### config.mk
export PLATFORM = asap7
export DESIGN_NAME = countdown_timer_ctrl
export DESIGN_NICKNAME = d
export VERILOG_FILES = /design/src/rtl/timer_pkg.sv /design/src/rtl/tick_prescaler.sv /design/src/rtl/countdown_timer_ctrl.sv
export SDC_FILE = /design/constraint.sdc
export NUM_CORES = 1
export LEC_CHECK = 0
export BUFFER_PORTS_ARGS = -buffer_cell BUFx2_ASAP7_75t_R
export CAP_MARGIN = 25
export CELL_PAD_IN_SITES_DETAIL_PLACEMENT = 1
export CELL_PAD_IN_SITES_GLOBAL_PLACEMENT = 1
export CORE_ASPECT_RATIO = 1.1
export CORE_MARGIN = 1
export CORE_UTILIZATION = 45
export CORNER = TC
export CTS_CLUSTER_DIAMETER = 40
export DETAILED_ROUTE_END_ITERATION = 16
export PLACE_DENSITY = 0.76
export SYNTH_ARGS = -nofsm -noshare
export SYNTH_HDL_FRONTEND = slang
export SYNTH_SLANG_ARGS = --single-unit
### constraint.sdc
# times in ps, capacitances in fF
create_clock -name clk -period 360 [get_ports clk]
set_input_delay 72 -clock clk [delete_from_list [all_inputs] [get_ports clk]]
set_output_delay 72 -clock clk [all_outputs]
set_load 5 [all_outputs]
### src/rtl/timer_pkg.sv
`default_nettype none
// ============================================================================
// Module  : timer_pkg
// Brief   : Shared types and helpers for the BCD countdown timer.
// Revision: 1.0 - initial release
// ============================================================================
package timer_pkg;

    typedef enum logic [1:0] {
        IDLE    = 2'd0,
        RUN     = 2'd1,
        PAUSE   = 2'd2,
        EXPIRED = 2'd3
    } timer_state_t;

    typedef logic [3:0] bcd_t;

    localparam bcd_t BCD_MAX = 4'd9;

    // Non-decimal nibbles saturate to the largest legal digit
    function automatic bcd_t clamp_bcd(input bcd_t d);
        return (d > BCD_MAX) ? BCD_MAX : d;
    endfunction

endpackage
`default_nettype wire

### src/rtl/tick_prescaler.sv
`default_nettype none
// ============================================================================
// Module  : tick_prescaler
// Brief   : Modulo-TICKS enable counter producing a one-cycle tick strobe.
// Revision: 1.0 - initial release
// ============================================================================
module tick_prescaler #(
    parameter int TICKS = 10
) (
    input  logic clk,
    input  logic reset,
    input  logic clr,
    input  logic ena,
    output logic tick
);

    localparam int              c_W    = (TICKS > 1) ? $clog2(TICKS) : 1;
    localparam logic [c_W-1:0]  c_LAST = c_W'(TICKS - 1);

    logic [c_W-1:0] r_count;

    // Counter advances only while enabled, so a freeze keeps the phase intact
    always_ff @(posedge clk or posedge reset) begin
        if (reset) begin
            r_count <= '0;
        end else if (clr) begin
            r_count <= '0;
        end else if (ena) begin
            if (r_count == c_LAST) begin
                r_count <= '0;
            end else begin
                r_count <= r_count + c_W'(1);
            end
        end
    end

    assign tick = ena && (r_count == c_LAST);

endmodule
`default_nettype wire

### src/rtl/countdown_timer_ctrl.sv
`default_nettype none
// ============================================================================
// Module  : countdown_timer_ctrl
// Brief   : Loadable multi-digit BCD countdown timer with built-in prescaler,
//           pause/resume and expiry flagging.
// Revision: 1.0 - initial release
// ============================================================================
module countdown_timer_ctrl
    import timer_pkg::*;
#(
    parameter int NUM_DIGITS  = 2,
    parameter int CLK_FREQ_HZ = 31_500_000,
    parameter int TICK_HZ     = 1
) (
    input  logic                    clk,
    input  logic                    reset,
    input  logic                    load_req,
    input  logic [4*NUM_DIGITS-1:0] load_value,
    input  logic                    start,
    input  logic                    pause,
    output logic [4*NUM_DIGITS-1:0] digits,
    output logic                    running,
    output logic                    tick_out,
    output logic                    expired,
    output logic                    expire_pulse
);

    localparam int c_TICKS = CLK_FREQ_HZ / TICK_HZ;

    timer_state_t              r_state;
    timer_state_t              w_state_next;
    logic [4*NUM_DIGITS-1:0]   r_digits;
    logic [4*NUM_DIGITS-1:0]   w_dec_value;
    logic [4*NUM_DIGITS-1:0]   w_load_clamped;
    logic [NUM_DIGITS-1:0]     w_borrow;
    logic                      w_dec_zero;
    logic                      w_ena;
    logic                      w_tick;
    logic                      r_running;
    logic                      r_tick_out;
    logic                      r_expired;
    logic                      r_expire_pulse;

    // Prescaler only runs in RUN; pause or a load both freeze it (load also clears it)
    assign w_ena = (r_state == RUN) && !pause && !load_req;

    tick_prescaler #(
        .TICKS (c_TICKS)
    ) u_prescaler (
        .clk   (clk),
        .reset (reset),
        .clr   (load_req),
        .ena   (w_ena),
        .tick  (w_tick)
    );

    // Digit 0 always borrows; higher digits borrow when every lower digit was 0
    assign w_borrow[0] = 1'b1;

    for (genvar i = 0; i < NUM_DIGITS; i++) begin : g_digit
        bcd_t w_cur;
        assign w_cur = r_digits[4*i +: 4];
        assign w_dec_value[4*i +: 4] = w_borrow[i] ?
                                       ((w_cur == 4'd0) ? BCD_MAX : (w_cur - 4'd1)) :
                                       w_cur;
        assign w_load_clamped[4*i +: 4] = clamp_bcd(load_value[4*i +: 4]);
        if (i < NUM_DIGITS - 1) begin : g_chain
            assign w_borrow[i+1] = w_borrow[i] && (w_cur == 4'd0);
        end
    end

    assign w_dec_zero = (w_dec_value == '0);

    // State register
    always_ff @(posedge clk or posedge reset) begin
        if (reset) begin
            r_state <= IDLE;
        end else begin
            r_state <= w_state_next;
        end
    end

    // Next-state: load first, then pause, then start, then tick
    always_comb begin
        w_state_next = r_state;
        if (load_req) begin
            w_state_next = IDLE;
        end else begin
            case (r_state)
                IDLE: begin
                    if (!pause && start && (r_digits != '0)) begin
                        w_state_next = RUN;
                    end
                end
                RUN: begin
                    if (pause) begin
                        w_state_next = PAUSE;
                    end else if (w_tick && w_dec_zero) begin
                        w_state_next = EXPIRED;
                    end
                end
                PAUSE: begin
                    if (!pause) begin
                        w_state_next = RUN;
                    end
                end
                EXPIRED: w_state_next = EXPIRED;
                default: w_state_next = IDLE;
            endcase
        end
    end

    // Count register: load wins, otherwise step down on each prescaler tick
    always_ff @(posedge clk or posedge reset) begin
        if (reset) begin
            r_digits <= '0;
        end else if (load_req) begin
            r_digits <= w_load_clamped;
        end else if (w_tick) begin
            r_digits <= w_dec_value;
        end
    end

    // Status outputs registered from the next state so they align with the digits
    always_ff @(posedge clk or posedge reset) begin
        if (reset) begin
            r_running      <= 1'b0;
            r_tick_out     <= 1'b0;
            r_expired      <= 1'b0;
            r_expire_pulse <= 1'b0;
        end else begin
            r_running      <= (w_state_next == RUN);
            r_tick_out     <= w_tick;
            r_expired      <= (w_state_next == EXPIRED);
            r_expire_pulse <= (w_state_next == EXPIRED) && (r_state != EXPIRED);
        end
    end

    assign digits       = r_digits;
    assign running      = r_running;
    assign tick_out     = r_tick_out;
    assign expired      = r_expired;
    assign expire_pulse = r_expire_pulse;

endmodule
`default_nettype wire
==> results of run 1 <==
-- metrics by stage --
stage / cells / util, % / hold slack, ps
2_1_floorplan: 289 / - / 73.1
3_3_place_gp: 378 / 54.0 / 76.6
3_5_place_dp: 378 / 54.0 / 79.5
4_1_cts: 386 / 55.1 / 41.9
5_1_grt: 386 / 55.1 / 39.5
6_report: 386 / 55.1 / 43.6
-- critical path: cells and delay by family, from the launching register on --
family          cells  cell delay [ps]
simple gates        4              149
compound gates      2               87
flops               1               81
-- how the worst max path moves through the flow --
| stage | startpoint | to | slack [ps] |
|---|---|---|---|
| floorplan | u_prescaler.r_count[2] | u_prescaler.r_count[20] | 37 |
| global placement | u_prescaler.r_count[0] | digits[2] | 36 |
| detailed placement | u_prescaler.r_count[0] | digits[2] | 31 |
| CTS | u_prescaler.r_count[0] | digits[2] | 24 |
| global route | u_prescaler.r_count[0] | digits[2] | 14 |
| finish | u_prescaler.r_count[2] | digits[2] | 24 |
-- sequential cells by signal (all words and copies together) (netlist names) --
register / cells
digits: 8
u_prescaler.r_count: 25
tick_out: 1
r_state: 2
running: 1
expired: 1
expire_pulse: 1
-- final cells by class --
class	count	area [sq um]
tie	39	1.71
clock buffer	8	0.787
inverter	34	1.49
sequential	39	14.8
tap	66	1.92
timing repair buffer	31	2.36
fill	558	33.1
multi-input combinational	169	17.5
-- placed cells by master, fill, tap and decap left out --
master / count
AND2x2_ASAP7_75t_R: 19
AND2x4_ASAP7_75t_R: 1
AND3x1_ASAP7_75t_R: 21
AND4x1_ASAP7_75t_R: 8
AND5x1_ASAP7_75t_R: 4
AO21x1_ASAP7_75t_R: 9
AO221x1_ASAP7_75t_R: 1
AO32x1_ASAP7_75t_R: 1
AOI21x1_ASAP7_75t_R: 1
BUFx2_ASAP7_75t_R: 30
BUFx3_ASAP7_75t_R: 7
BUFx8_ASAP7_75t_R: 2
DFFASRHQNx1_ASAP7_75t_R: 39
INVx1_ASAP7_75t_R: 34
NAND2x1_ASAP7_75t_R: 13
NAND3x1_ASAP7_75t_R: 2
NOR2x1_ASAP7_75t_R: 7
OA211x2_ASAP7_75t_R: 3
OA21x2_ASAP7_75t_R: 8
OA31x2_ASAP7_75t_R: 1
OAI21x1_ASAP7_75t_R: 7
OR2x2_ASAP7_75t_R: 6
OR3x1_ASAP7_75t_R: 20
OR4x1_ASAP7_75t_R: 15
OR5x1_ASAP7_75t_R: 5
TIEHIx1_ASAP7_75t_R: 39
XNOR2x1_ASAP7_75t_R: 1
XNOR2x2_ASAP7_75t_R: 12
XOR2x2_ASAP7_75t_R: 4
-- cell families (layout without fill, tap and decap cells) --
| logic type | after synthesis | in the layout | share of synthesized area, % |
|---|---|---|---|
| AO/OA/AOI/OAI | 31 | 31 | 9.79 |
| buffers and inverters | 42 | 73 | 6.06 |
| flip-flops | 39 | 39 | 43.0 |
| AND/OR/NAND/NOR | 121 | 121 | 33.1 |
| XOR/XNOR | 17 | 17 | 7.97 |
| other | 1 | 39 | 0.127 |
-- power groups by stage --
stage / combinational (uW) / clock (uW) / sequential (uW)
floorplan: 32.1 / 0 / 87.1
global placement: 41.2 / 0 / 87.9
detailed placement: 41.6 / 0 / 88.0
CTS: 41.7 / 78.0 / 85.1
global route: 43.8 / 81.0 / 85.5
finish: 41.5 / 76.2 / 85.1
-- metal layers --
layer / part of all wire, % / track usage (%)
M2: 39 / 16.4
M3: 52 / 17.3
M4: 6.2 / 1.62
M5: 3.0 / 2.51
M6: 0 / 0
M7: 0 / 0
==> impl_metrics.csv, run 1 <==
group,metric,value,unit
timing,drv_slew,0,
worst_hold_path,hold-path-endpoint,"digits[5]",
clock_tree,postCtsHoldBufs,0,
timing,final.setup.tns,0,ps
power_and_ir_drop,power_density,5000,mW/mm^2
place,place_area,39.8,sq um
die,die-width,10.3,um
synthesis,synth_ff_type,"DFFASRHQNx1_ASAP7_75t_R",
final_layout,syn2layout_area_growth,17.8,%
power_and_ir_drop,cellInternalPower,132,uW
final_layout,final_net_count,332,
clock_tree,post_cts_resized,0,
place,preCtsSetupSlack,31.0,ps
route,m4WireLength,43,um
power_and_ir_drop,leakagePower,0.0285,uW
route,wl_per_cell,1.81,um
status,status,"finished clean",
grt,via_count_of_the_first_global_routing_pass,2405,
timing,timing.max_slew.rel_slack,59.3,%
timing,unrepaired_setup_endpoints_after_global_routing,"false",
grt,grt_max_degree,40,
critical_path,cp_data_required_time,396,ps
synthesis,syn_area,34.4,sq um
power_and_ir_drop,irDropWorstVdd,1470,uV
synthesis,seq_area_frac_synth,43.0,%
power_and_ir_drop,finalPower,203,uW
timing,max_freq,2980,MHz
critical_path,crit_arrival,372,ps
power_and_ir_drop,total_switching_power,70.8,uW
job,drv_cap,0,
power_and_ir_drop,share_of_total_power_in_combinational_logic,20.4,%
critical_path,end_kind,"register",
die,initial_utilization,46.7,%
clock_tree,clock_sinks,39,
synthesis,post-synth-top-count-cell,"DFFASRHQNx1_ASAP7_75t_R",
grt,grt_ovf,0,
critical_path,timing.reg2reg.setup_slack,24,ps
critical_path,timing.critical_path.slowest_cell_delay,81,ps
synthesis,synth_commonest_cells,"DFFASRHQNx1_ASAP7_75t_R, INVx1_ASAP7_75t_R, AND3x1_ASAP7_75t_R",
clock_tree,cts.root.buffer_cell,"BUFx2_ASAP7_75t_R",
timing,layout_setup_ws,24.0,ps
place,numPortBuffers,24,
route,route.detailed.vias_per_inst,6.32,
route,drcViolationCount,0,
clock_tree,number_of_post_cts_setup_repair_buffers,0,
timing,report.final.hold_viol_count,0,
power_and_ir_drop,share_clk_of_total_power,37.6,%
critical_path,critPathLaunchType,"register",
final_layout,summed_area_of_non_filler_cells_in_the_final_layout,40.5,sq um
synthesis,netlist.area_leader.share,43.0,%
grt,grt_pass1_wl,1150,um
place,place.gp.congestion,0.522,
final_layout,insertedDiodeCount,0,
critical_path,critical_path.slowest_cell,"DFFASRHQNx1_ASAP7_75t_R",
power_and_ir_drop,power_frac_seq,42.0,%
critical_path,worstReg2RegEnd,"digits[2]",
timing,min_period,336,ps
clock_tree,cts_tree,"built",
clock_tree,cts_made_buffers,5,
route,route.m3.wl,362,um
power_and_ir_drop,net_switching_fraction_of_the_power,34.9,%
grt,grtUsageTotal,7.80,%
timing,timing.clock.skew,5.76,ps
synthesis,post-synth-top-area-cell,"DFFASRHQNx1_ASAP7_75t_R",
clock_tree,cts.path.max_buffers,2,
synthesis,synth.ff_latch_count,39,
route,detailroute.via_count,2440,
timing,layout_worst_path_cycle_share,93.3,%
route,detail_route.wirelength,698,um
route,wl_on_m2,270,um
clock_tree,htreeDepth,2,
synthesis,netlist-cell-type-count,28,
die,placeableCoreArea,73.6,sq um
die,rows,33,
synthesis,synth_area_per_cell,0.137,sq um
timing,worst-slew-pin-transition,130,ps
die,floorplan.die_area,115,sq um
final_layout,fraction_of_layout_instances_using_a_drive_strength_above_1,29.1,%
critical_path,critical_path.reg2reg.startpoint,"u_prescaler.r_count[2]",
critical_path,path_cells,"OR4x1 > OR3x1 > OR4x1 > OA21x2 > OA211x2 > NAND2x1",
synthesis,synth_cells,251,
worst_hold_path,hold_path_class,"primary input to register",
critical_path,rr_worst_depth,6,
clock_tree,clkLatencyLatePin,54,ps
worst_hold_path,min_from,"load_value[7]",
critical_path,crit_type,"register to register",
die,die-height,11.2,um
route,drt_pass1_iterations,3,
route,antenna_violating_nets_left,0,
clock_tree,worst_setup_hold_path_clk_slew,36,ps
synthesis,async_reset_ff_share,100,%
critical_path,cp_common_cell,"OR4x1_ASAP7_75t_R",
route,drt_iter0_drc,29,
die,boundaryPins,25,
timing,report.final.setup_viol,0,
critical_path,crit_fanout,13,
synthesis,ys_warn_count,1,
place,detailed_place_hpwl,544,um
synthesis,synthTopCellsByArea,"DFFASRHQNx1_ASAP7_75t_R, XNOR2x2_ASAP7_75t_R, AND3x1_ASAP7_75t_R",
worst_hold_path,min_path_cells,3,
(Power assumes the default switching activity.)
==> run 2: changes to the inputs <==
==> constraint.sdc (replaced) <==
# times in ps, capacitances in fF
create_clock -name clk -period 420 [get_ports clk]
set_input_delay 84 -clock clk [delete_from_list [all_inputs] [get_ports clk]]
set_output_delay 84 -clock clk [all_outputs]
set_load 5 [all_outputs]
==> impl_metrics.csv, run 2 (synthesized netlist as in run 1, its figures left out) <==
group,metric,value,unit
status,status,"finished clean",
clock_tree,cts.path.max_buffers,2,
die,boundaryPins,25,
final_layout,insertedDiodeCount,0,
grt,grtUsageTotal,7.59,%
clock_tree,htreeDepth,2,
route,detail_route.wirelength,696,um
critical_path,critical_path.reg2reg.startpoint,"u_prescaler.r_count[2]",
power_and_ir_drop,leakagePower,0.0274,uW
critical_path,cp_data_required_time,458,ps
critical_path,critical_path.slowest_cell,"DFFASRHQNx1_ASAP7_75t_R",
final_layout,largest_register_ff_count,25,
timing,min_period,348,ps
place,place_inst,373,
clock_tree,postCtsHoldBufs,0,
worst_hold_path,min_path_cells,3,
die,rows,33,
critical_path,timing.critical_path.slowest_cell_delay,80,ps
final_layout,fraction_of_layout_instances_using_a_drive_strength_above_1,27.7,%
critical_path,worstReg2RegEnd,"u_prescaler.r_count[20]",
critical_path,timing.reg2reg.setup_slack,72,ps
critical_path,crit_fanout,6,
route,drt_iter0_drc,62,
timing,final.setup.tns,0,ps
power_and_ir_drop,share_of_total_power_in_combinational_logic,20.4,%
timing,timing.max_slew.rel_slack,60.3,%
grt,grt_ovf,0,
critical_path,end_kind,"register",
worst_hold_path,hold-path-endpoint,"digits[5]",
route,antenna_violating_nets_left,0,
worst_hold_path,hold_path_class,"primary input to register",
clock_tree,clkLatencyLatePin,53,ps
die,die-width,10.3,um
timing,report.final.setup_viol,0,
final_layout,layout.cells.most_common_list,"DFFASRHQNx1_ASAP7_75t_R, TIEHIx1_ASAP7_75t_R, INVx1_ASAP7_75t_R",
route,route.detailed.vias_per_inst,6.46,
die,die-height,11.2,um
critical_path,critPathLaunchType,"register",
power_and_ir_drop,share_clk_of_total_power,37.6,%
clock_tree,cts_tree,"built",
clock_tree,clock_sinks,39,
critical_path,worstPathBufferInverterCount,0,
clock_tree,worst_setup_hold_path_clk_slew,34,ps
timing,whs,55.1,ps
power_and_ir_drop,irDropWorstVdd,1300,uV
power_and_ir_drop,total_switching_power,60.7,uW
final_layout,nFillCells,545,
timing,layout_worst_path_cycle_share,82.9,%
clock_tree,cts.root.buffer_cell,"BUFx2_ASAP7_75t_R",
job,drv_cap,0,
final_layout,top_reg_by_flops,"u_prescaler.r_count",
power_and_ir_drop,finalPower,174,uW
critical_path,crit_type,"register to register",
power_and_ir_drop,cellInternalPower,113,uW
place,numPortBuffers,24,
final_layout,summed_area_of_non_filler_cells_in_the_final_layout,40.1,sq um
timing,drv_slew,0,
clock_tree,cts_made_buffers,5,
power_and_ir_drop,net_switching_fraction_of_the_power,35.0,%
critical_path,rr_worst_depth,6,
final_layout,final_net_count,327,
timing,max_freq,2870,MHz
timing,timing.clock.skew,5.19,ps
route,drcViolationCount,0,
die,floorplan.die_area,115,sq um
timing,unrepaired_setup_endpoints_after_global_routing,"false",
worst_hold_path,min_from,"load_value[7]",
place,detailed_place_hpwl,528,um
critical_path,crit_arrival,386,ps
final_layout,finish.cell_count_without_fillers,380,
power_and_ir_drop,power_frac_seq,42.0,%
critical_path,crit_family,"simple AND/OR/NAND/NOR gates",
clock_tree,number_of_post_cts_setup_repair_buffers,0,
critical_path,cp_common_cell,"OR4x1_ASAP7_75t_R",
route,wl_per_cell,1.83,um
timing,report.final.hold_viol_count,0,
clock_tree,post_cts_resized,0,
route,drt_pass1_iterations,2,
final_layout,syn2layout_area_growth,16.4,%
power_and_ir_drop,power_density,4330,mW/mm^2
critical_path,path_cells,"OR5x1 > OR2x2 > OR4x1 > OR4x1 > XNOR2x1 > AND2x4",
grt,grt_max_degree,40,
die,initial_utilization,46.7,%
place,place.gp.congestion,0.532,
grt,grt_pass1_wl,1130,um
place,place_area,39.3,sq um
grt,via_count_of_the_first_global_routing_pass,2374,
timing,worst-slew-pin-transition,127,ps
die,placeableCoreArea,73.6,sq um
route,detailroute.via_count,2454,
## run 2: cell count changes in the layout (fill, tap and decap cells not counted), sizes merged
cell | before | now
BUF | 39 | 33
## run 2: worst register-to-register path: cells and delay by family, from the launching register on
kind | cells | stage delay, ps
AND/OR/NAND/NOR | 5 | 237
flip-flops | 1 | 80
XOR/XNOR | 1 | 17
## run 2: area by class of cell
type                    count  area, sq um  share of cell area, %
clock buffers               7        0.744                   1.86
repair buffers             26         1.92                   4.80
multi-input cells         169         17.5                   43.7
well taps                  66         1.92                   4.80
inverters                  34         1.49                   3.71
tie cells                  39         1.71                   4.26
flip-flops and latches     39         14.8                   36.9
## run 2: worst max path at each step
stage	start	endpoint	cells after the start
after floorplan	u_prescaler.r_count[2]	u_prescaler.r_count[20]	6
after global placement	u_prescaler.r_count[4]	u_prescaler.r_count[20]	6
after detailed placement	u_prescaler.r_count[2]	u_prescaler.r_count[20]	6
after CTS	u_prescaler.r_count[2]	u_prescaler.r_count[20]	6
after global routing	u_prescaler.r_count[2]	u_prescaler.r_count[20]	6
final	u_prescaler.r_count[2]	u_prescaler.r_count[20]	6
## run 2: power by group through the flow
stage                     Combinational [uW]  Clock (uW)  Sequential [uW]
after floorplan                         27.5           0             74.7
after global placement                  35.2           0             75.3
after detailed placement                35.4           0             75.3
after CTS                               35.5        66.8             72.8
after global routing                    37.2        69.8             73.1
final                                   35.4        65.3             72.9
## run 2: per-layer routing
metal / global-route usage, % / vias up / wire length [um]
M4: 1.58 / 15 / 42
M2: 16.1 / 1389 / 264
M1: - / 948 / -
M7: 0 / - / 0
M6: 0 / 0 / 0
M3: 17.2 / 102 / 373
M5: 1.66 / 0 / 16
## run 2: through the flow
stage | setup slack, ps | utilization (%)
final | 71.9 | 54.4
after global routing | 62.1 | 54.4
after CTS | 71.7 | 54.4
after detailed placement | 78.6 | 53.4
after global placement | 85.3 | 53.4
after floorplan | 96.5 | -
==> run 3: changes to the inputs <==
--- a/config.mk
+++ b/config.mk
@@ -11,7 +11,7 @@
 export CELL_PAD_IN_SITES_GLOBAL_PLACEMENT = 1
 export CORE_ASPECT_RATIO = 1.1
 export CORE_MARGIN = 1
-export CORE_UTILIZATION = 45
+export CORE_UTILIZATION = 43
 export CORNER = TC
 export CTS_CLUSTER_DIAMETER = 40
 export DETAILED_ROUTE_END_ITERATION = 16
==> constraint.sdc (replaced) <==
# times in ps, capacitances in fF
create_clock -name clk -period 310 [get_ports clk]
set_input_delay 62 -clock clk [delete_from_list [all_inputs] [get_ports clk]]
set_output_delay 62 -clock clk [all_outputs]
set_load 5 [all_outputs]
==> impl_metrics.csv, run 3 (synthesized netlist as in run 1, its figures left out) <==
group,metric,value,unit
status,status,"finished clean",
route,wl_per_cell,1.81,um
place,preCtsSetupSlack,2.44,ps
route,antenna_violating_nets_left,0,
grt,grt_pass1_wl,1200,um
final_layout,final_net_count,361,
die,die-height,11.4,um
critical_path,critPathLaunchType,"register",
die,rows,34,
die,die-width,10.5,um
power_and_ir_drop,power_frac_seq,40.8,%
job,drv_cap,0,
place,place_inst,398,
power_and_ir_drop,cellInternalPower,155,uW
timing,drv_slew,0,
final_layout,finish.cell_count_without_fillers,417,
die,placeableCoreArea,77.8,sq um
power_and_ir_drop,net_switching_fraction_of_the_power,35.4,%
clock_tree,clkLatencyLatePin,55,ps
die,boundaryPins,25,
clock_tree,htreeDepth,2,
power_and_ir_drop,total_switching_power,85.0,uW
timing,max_freq,3240,MHz
critical_path,end_kind,"register",
route,drt_iter0_drc,18,
route,detail_route.wirelength,753,um
place,numPortBuffers,24,
timing,timing.clock.skew,5.57,ps
place,place.gp.congestion,0.561,
timing,report.final.hold_viol_count,0,
clock_tree,postCtsHoldBufs,0,
final_layout,syn2layout_area_growth,25.6,%
route,route.detailed.vias_per_inst,6.30,
critical_path,crit_type,"register to register",
timing,layout_worst_path_cycle_share,99.6,%
critical_path,cp_common_cell,"OR4x1_ASAP7_75t_R",
timing,timing.max_slew.rel_slack,62.4,%
place,detailed_place_hpwl,564,um
power_and_ir_drop,share_clk_of_total_power,37.7,%
final_layout,fraction_of_layout_instances_using_a_drive_strength_above_1,35.0,%
timing,report.final.setup_viol,0,
clock_tree,cts.root.buffer_cell,"BUFx2_ASAP7_75t_R",
die,floorplan.die_area,120,sq um
critical_path,path_cells,"OR5x1 > OR2x2 > OR4x1 > OR4x1 > XNOR2x1 > AND2x4",
timing,min_period,309,ps
critical_path,crit_arrival,347,ps
timing,unrepaired_setup_endpoints_after_global_routing,"true",
power_and_ir_drop,irDropWorstVdd,1960,uV
power_and_ir_drop,share_of_total_power_in_combinational_logic,21.5,%
place,place_area,41.4,sq um
grt,via_count_of_the_first_global_routing_pass,2521,
grt,grt_max_degree,40,
critical_path,critical_path.slowest_cell,"DFFASRHQNx1_ASAP7_75t_R",
grt,grt_ovf,0,
clock_tree,cts_made_buffers,5,
final_layout,summed_area_of_non_filler_cells_in_the_final_layout,43.2,sq um
timing,layout_setup_ws,1.15,ps
final_layout,insertedDiodeCount,0,
timing,worst-slew-pin-transition,120,ps
timing,final.setup.tns,0,ps
clock_tree,clock_sinks,39,
critical_path,worstPathBufferInverterCount,0,
critical_path,crit_family,"simple AND/OR/NAND/NOR gates",
power_and_ir_drop,leakagePower,0.0342,uW
die,initial_utilization,44.2,%
final_layout,layout.cells.most_common_list,"DFFASRHQNx1_ASAP7_75t_R, TIEHIx1_ASAP7_75t_R, BUFx3_ASAP7_75t_R",
route,detailroute.via_count,2627,
power_and_ir_drop,power_density,5560,mW/mm^2
grt,grtUsageTotal,7.96,%
route,drcViolationCount,0,
clock_tree,worst_setup_hold_path_clk_slew,36,ps
clock_tree,cts.path.max_buffers,2,
final_layout,largest_register_ff_count,25,
clock_tree,cts_tree,"built",
route,drt_pass1_iterations,2,
critical_path,cp_data_required_time,348,ps
critical_path,timing.critical_path.slowest_cell_delay,73,ps
final_layout,top_reg_by_flops,"u_prescaler.r_count",
critical_path,crit_fanout,6,
worst_hold_path,hold_path_class,"primary input to register",
## run 3: cell count changes in the layout (fill, tap and decap cells not counted), sizes merged
| cell | delta |
|---|---|
| BUF | +35 |
## run 3: layout make-up
type | count | area [sq um]
tap | 68 | 1.98
sequential | 39 | 14.8
multi-input combinational | 169 | 17.5
fill | 590 | 34.6
clock buffer | 8 | 0.787
tie | 39 | 1.71
timing repair buffer | 60 | 4.96
inverter | 34 | 1.49
## run 3: routing by layer
| metal | global-route usage, % | wire (um) | vias to the layer above | share of wire [%] |
|---|---|---|---|---|
| M1 | - | - | 1017 | - |
| M2 | 15.9 | 281 | 1490 | 37 |
| M3 | 18.8 | 416 | 106 | 55 |
| M4 | 1.46 | 37 | 14 | 4.9 |
| M5 | 2.24 | 17 | 0 | 2.3 |
| M6 | 0 | 0 | 0 | 0 |
| M7 | 0 | 0 | - | 0 |
## run 3: final timing paths
check / startpoint / end / slack [ps] / cells after the start
min reg2reg: digits[6] / digits[6] / 76 / 2
max reg2reg: u_prescaler.r_count[1] / u_prescaler.r_count[20] / 1 / 6
max: u_prescaler.r_count[1] / u_prescaler.r_count[20] / 1 / 6
min: load_value[7] / digits[5] / 31 / 3
min in group asynchronous: reset / expired / 42 / 3
max in group asynchronous: reset / u_prescaler.r_count[16] / 232 / 3
## run 3: what timing repair did
item | 4_1_cts | 5_1_grt
setup buffers | 5 | 6
gates resized for setup | 0 | 0
setup endpoints to repair | 7 | 4
pin swaps | 0 | 4
hold endpoints to repair | 0 | 0
## run 3: metrics by stage
step	hold WS [ps]	total power, uW	util (%)
2_1_floorplan	73.1	138	-
3_3_place_gp	78.8	152	53.2
3_5_place_dp	78.5	152	53.2
4_1_cts	29.1	241	54.8
5_1_grt	28.6	247	55.5
6_report	30.6	240	55.5
## run 3: power groups by stage
stage	sequential [uW]	combinational [uW]	clock (uW)
4_1_cts	98.0	51.2	92.0
6_report	98.1	51.5	90.5
2_1_floorplan	101	37.2	0
3_3_place_gp	101	50.6	0
5_1_grt	98.4	54.1	94.9
3_5_place_dp	101	51.1	0
## run 3: tightest hold or removal path, delay by kind of cell
family	cells	cell delay (ps)
buffers and inverters	2	24
AOI/OAI and AO/OA	1	19
